$ cat src/rtl/mux_2to1_arbiter.sv
// rtl/mux_2to1_arbiter.sv - two-source round-robin arbiter feeding a one-entry output register
//
// Mux_2to1
//   a, b  : data inputs (a selected when sel=0, b when sel=1)
//   sel   : select
//   y     : selected data
//
// mux_2to1_arbiter
//   clk_i           : clock, all state updates on the rising edge
//   rst_i           : synchronous active-low reset
//   req0_valid_i    : source 0 has data
//   req0_data_i     : source 0 data (mux input a)
//   req0_ready_o    : source 0 transfer accepted this cycle
//   req1_valid_i    : source 1 has data
//   req1_data_i     : source 1 data (mux input b)
//   req1_ready_o    : source 1 transfer accepted this cycle
//   out_valid_o     : output register holds data
//   out_data_o      : registered data
//   out_src_o       : source index of the registered data
//   out_ready_i     : sink accepts the output this cycle

module Mux_2to1 #(
    parameter int size = 15
) (
    input  logic [size-1:0] a,
    input  logic [size-1:0] b,
    input  logic            sel,
    output logic [size-1:0] y
);

    always_comb begin
        y = sel ? b : a;
    end

endmodule

module mux_2to1_arbiter #(
    parameter int size = 15
) (
    input  logic            clk_i,
    input  logic            rst_i,
    input  logic            req0_valid_i,
    input  logic [size-1:0] req0_data_i,
    output logic            req0_ready_o,
    input  logic            req1_valid_i,
    input  logic [size-1:0] req1_data_i,
    output logic            req1_ready_o,
    output logic            out_valid_o,
    output logic [size-1:0] out_data_o,
    output logic            out_src_o,
    input  logic            out_ready_i
);

    typedef enum logic {
        EMPTY = 1'b0,
        FULL  = 1'b1
    } state_e;

    state_e            state_q, state_d;
    logic [size-1:0]   data_q,  data_d;
    logic              src_q,   src_d;
    logic              last_q,  last_d;

    logic              grant;
    logic              drain;
    logic              can_load;
    logic              load;
    logic [size-1:0]   mux_y;

    // Grant: a lone requester always wins; under contention the source that
    // was not served last wins. With no request the select idles at 0.
    always_comb begin
        grant = 1'b0;
        if (req0_valid_i && req1_valid_i) begin
            grant = ~last_q;
        end else if (req1_valid_i) begin
            grant = 1'b1;
        end
    end

    Mux_2to1 #(.size(size)) u_mux (
        .a   (req0_data_i),
        .b   (req1_data_i),
        .sel (grant),
        .y   (mux_y)
    );

    // A drain frees the slot in the same cycle, so a new entry can replace the
    // outgoing one and sustain one transfer per cycle.
    always_comb begin
        drain    = (state_q == FULL) && out_ready_i;
        can_load = (state_q == EMPTY) || drain;
        req0_ready_o = can_load && req0_valid_i && !grant;
        req1_ready_o = can_load && req1_valid_i &&  grant;
        load     = req0_ready_o || req1_ready_o;
    end

    // State register
    always_ff @(posedge clk_i) begin
        if (!rst_i) begin
            state_q <= EMPTY;
            data_q  <= '0;
            src_q   <= 1'b0;
            last_q  <= 1'b1;
        end else begin
            state_q <= state_d;
            data_q  <= data_d;
            src_q   <= src_d;
            last_q  <= last_d;
        end
    end

    // Next-state logic
    always_comb begin
        state_d = state_q;
        unique case (state_q)
            EMPTY: begin
                if (load) begin
                    state_d = FULL;
                end
            end
            FULL: begin
                if (load) begin
                    state_d = FULL;
                end else if (drain) begin
                    state_d = EMPTY;
                end
            end
            default: state_d = EMPTY;
        endcase
    end

    // Datapath next values: contents and priority pointer only move on a
    // load, so a drain leaves stale data in place and idle cycles keep priority.
    always_comb begin
        data_d = data_q;
        src_d  = src_q;
        last_d = last_q;
        if (load) begin
            data_d = mux_y;
            src_d  = grant;
            last_d = grant;
        end
    end

    // Output logic
    always_comb begin
        out_valid_o = (state_q == FULL);
        out_data_o  = data_q;
        out_src_o   = src_q;
    end

endmodule

$ cat config.mk
export PLATFORM = ihp-sg13g2
export DESIGN_NAME = mux_2to1_arbiter
export DESIGN_NICKNAME = d
export VERILOG_FILES = /design/src/rtl/mux_2to1_arbiter.sv
export SDC_FILE = /design/constraint.sdc
export NUM_CORES = 1
export LEC_CHECK = 0
export BUFFER_PORTS_ARGS = -buffer_cell sg13g2_buf_2
export CAP_MARGIN = 30
export CORE_MARGIN = 20
export CORE_UTILIZATION = 52
export CTS_CLUSTER_SIZE = 7
export DETAILED_ROUTE_END_ITERATION = 8
export GPL_TIMING_DRIVEN = 0
export PLACE_DENSITY = 0.86
export SYNTH_ARGS = -nofsm -noshare
export SYNTH_HDL_FRONTEND = slang
export SYNTH_SLANG_ARGS = --single-unit
$ cat constraint.sdc
create_clock -name clk_i -period 1.42 [get_ports clk_i]
set_input_delay 0.213 -clock clk_i [delete_from_list [all_inputs] [get_ports clk_i]]
set_output_delay 0.213 -clock clk_i [all_outputs]
set_load 0.005 [all_outputs]
==> impl_metrics.json <==
{
  "setup_tns_ns": 0,
  "ctsRootBufferMaster": "buf_2",
  "critPathCaptureType": "output pin",
  "swShare_pct": 20.59,
  "yosys-mux-area-fraction_pct": 0,
  "synth-xor-area-share_pct": 0,
  "initial_utilization_pct": 57.11,
  "power_frac_clock_pct": 16.4,
  "nets": 251,
  "ys_top_cells_by_area": "dfrbpq_1, a221oi_1, o21ai_1",
  "drt-initial-drc-count": 120,
  "n_fill_cell": 168,
  "pwr-share-comb_pct": 19.1,
  "tritoncts.num_buffers": 5,
  "place.gp.congestion": 0.5429,
  "n_tap_cell": 0,
  "clockBufferDepth": 2,
  "htreeDepth": 2,
  "detail-route-antenna-nets": 0,
  "cp.arrival_ns": 1.09,
  "yosys.area_share.simple_pct": 12.22,
  "cts_tree": "done",
  "dp.cells": 209,
  "reg2reg_slack_ns": 0.17,
  "via_count": 1238,
  "ctsHoldBuffers": 0,
  "synth_area_um2": 2005,
  "wl_metal2_um": 2656,
  "setup_violations": 0,
  "avgSynthCellArea_um2": 15.79,
  "setup_ws_ns": 0.1125,
  "period_needed_ns": 1.307,
  "grt_pass1_wl_um": 8200,
  "power_density_nw_per_um2": 418.6,
  "power_frac_seq_pct": 64.6,
  "gr-total-overflow": 0,
  "clk_latency_ns": 0.19,
  "synth_compound_area_share_pct": 30.32,
  "max_freq_mhz": 764.8,
  "ir_drop_uv": 10450,
  "fp.coreArea_um2": 3511,
  "leakage_nw": 61.96,
  "area_delta_synth_final_pct": 37.38,
  "maxSlewViolCount": 0,
  "fin_cells": 216,
  "synth_top_area_share_pct": 43.98,
  "p_total_mw": 1.153,
  "grt_setup_unrepaired": "no",
  "clk_pin_slew_worst_paths_ns": 0.06,
  "pre_cts_ws_ns": 0.1081,
  "antenna_found_initial": 0,
  "dp_hpwl_um": 4356,
  "avgRoutedWirePerCell_um": 24.35,
  "fp.dieH_um": 102.1,
  "synth_warnings": 1,
  "via_per_inst": 5.731,
  "dieArea_um2": 10420,
  "drcViolationCount": 0,
  "grt_usage_pct": 7.209,
  "rows": 15,
  "holdCritPathClass": "primary input to flop",
  "final_layout_size_suffix_gt1_share_pct": 32.87,
  "drv_fanout": 0,
  "required_ns": 1.21,
  "grt_max_degree": 9,
  "first_pass_iters": 4,
  "grt_pass1_vias": 1251,
  "critPathKind": "flop to output pin",
  "max_slew.worst_pin.slew_ns": 0.1861,
  "metal3RoutedLength_um": 2274,
  "cap_violations": 0,
  "die_w_um": 102.1,
  "ff_latch_area_um2": 881.8,
  "holdWs_ns": 0.1670,
  "p_int_mw": 0.9153,
  "io_buffers": 53,
  "relSlewSlack_pct": 92.58,
  "ys_types": 20,
  "synthCells": 127,
  "synth_comb_area_leader": "compound AO/OA/AOI/OAI gates",
  "synth.ff_latch_count": 18,
  "ys_seq_area_share_pct": 43.98,
  "finalHoldViolations": 0,
  "period_share_pct": 92.08,
  "wl_um": 5260,
  "ios": 54,
  "synth_top_cell_by_area": "dfrbpq_1",
  "switching_power_mw": 0.2374,
  "status": "finished, final reports clean",
  "cts.sinks": 18,
  "diodes": 0,
  "finalClockSkew_ns": 0.01038,
  "worstPathMaxFanout": 8,
  "start_kind": "flop",
  "multiInputGateArea_um2": 852.8,
  "metal4WireLength_um": 328
}
-- critical path, stage by stage (launching register included) --
cell	delay, ns
dfrbpq_1	0.23
nand2_2	0.14
buf_1	0.12
buf_1	0.15
nand2_1	0.07
and3_1	0.12
buf_2	0.08
-- per-stage QoR --
step / util, % / area, um2
floorplan: - / 2128
global placement: 74.32 / 2609
detailed placement: 76.80 / 2696
CTS: 78.40 / 2752
global route: 78.45 / 2754
finish: 78.45 / 2754
-- state kept, by name (all words and copies together), names as in the netlist --
name / flops
out_data_o: 15
last_q: 1
out_src_o: 1
out_valid_o: 1
-- worst paths after layout --
kind                            endpoint                  startpoint  depth (start not counted)
max                         req0_ready_o         last_q$_SDFFE_PN1P_                          6
min                  last_q$_SDFFE_PN1P_                       rst_i                          2
max reg2reg  out_data_o[14]$_SDFFE_PN0P_      out_valid_o$_SDFF_PN0_                          8
min reg2reg   out_data_o[7]$_SDFFE_PN0P_  out_data_o[7]$_SDFFE_PN0P_                          2
-- timing repair --
action,4_1_cts,5_1_grt
endpoints found under the setup margin,0,1
setup buffers,0,0
resized for setup,0,1
-- layout by cell type, fill, tap and decap left out, drive strengths merged --
master,count
a21oi,2
a221oi,30
and2,16
and3,1
buf,84
dfrbpq,18
inv,21
nand2,2
nand2b,1
nand3,2
nand3b,1
nor2,1
nor2b,1
o21ai,17
or2,1
tiehi,18
-- synth_stat cells --
master    count
a221oi_1     30
inv_1        19
dfrbpq_1     18
o21ai_1      17
and2_1       16
buf_2         6
buf_1         4
a21oi_1       2
buf_4         2
buf_8         2
nand3_1       2
and3_1        1
nand2_1       1
nand2_2       1
nand2b_1      1
nand3b_1      1
nor2_1        1
nor2b_2       1
or2_1         1
tiehi         1
-- routing by layer --
metal,vias to the layer above,global-route usage [%],share of wire [%]
Metal1,639,-,-
Metal4,0,0.2760,6.2
Metal2,541,19.46,50
Metal3,58,10.36,43
Metal5,-,0,0
-- area by class of cell --
type / instances / area share (%)
flip-flops and latches: 18 / 32.02
multi-input cells: 75 / 30.96
repair buffers: 65 / 20.69
plain buffers: 14 / 5.797
tie cells: 18 / 4.743
inverters: 19 / 3.755
clock buffers: 5 / 1.647
clock inverters: 2 / 0.3953
-- power by group through the flow --
stage               logic, mW  clock network, mW  registers (mW)
floorplan               0.114                  0           0.755
global placement        0.203                  0           0.754
detailed placement      0.219                  0           0.755
CTS                     0.219              0.193           0.744
global route            0.243              0.212           0.746
finish                  0.220              0.189           0.744
-- cells by family after synthesis --
kind of cell	count (synthesis)
DFF	18
and+or+nand+nor	26
other	1
AOI/OAI and AO/OA	49
buffers and inverters	33
Power figures use the tool's default switching activity.
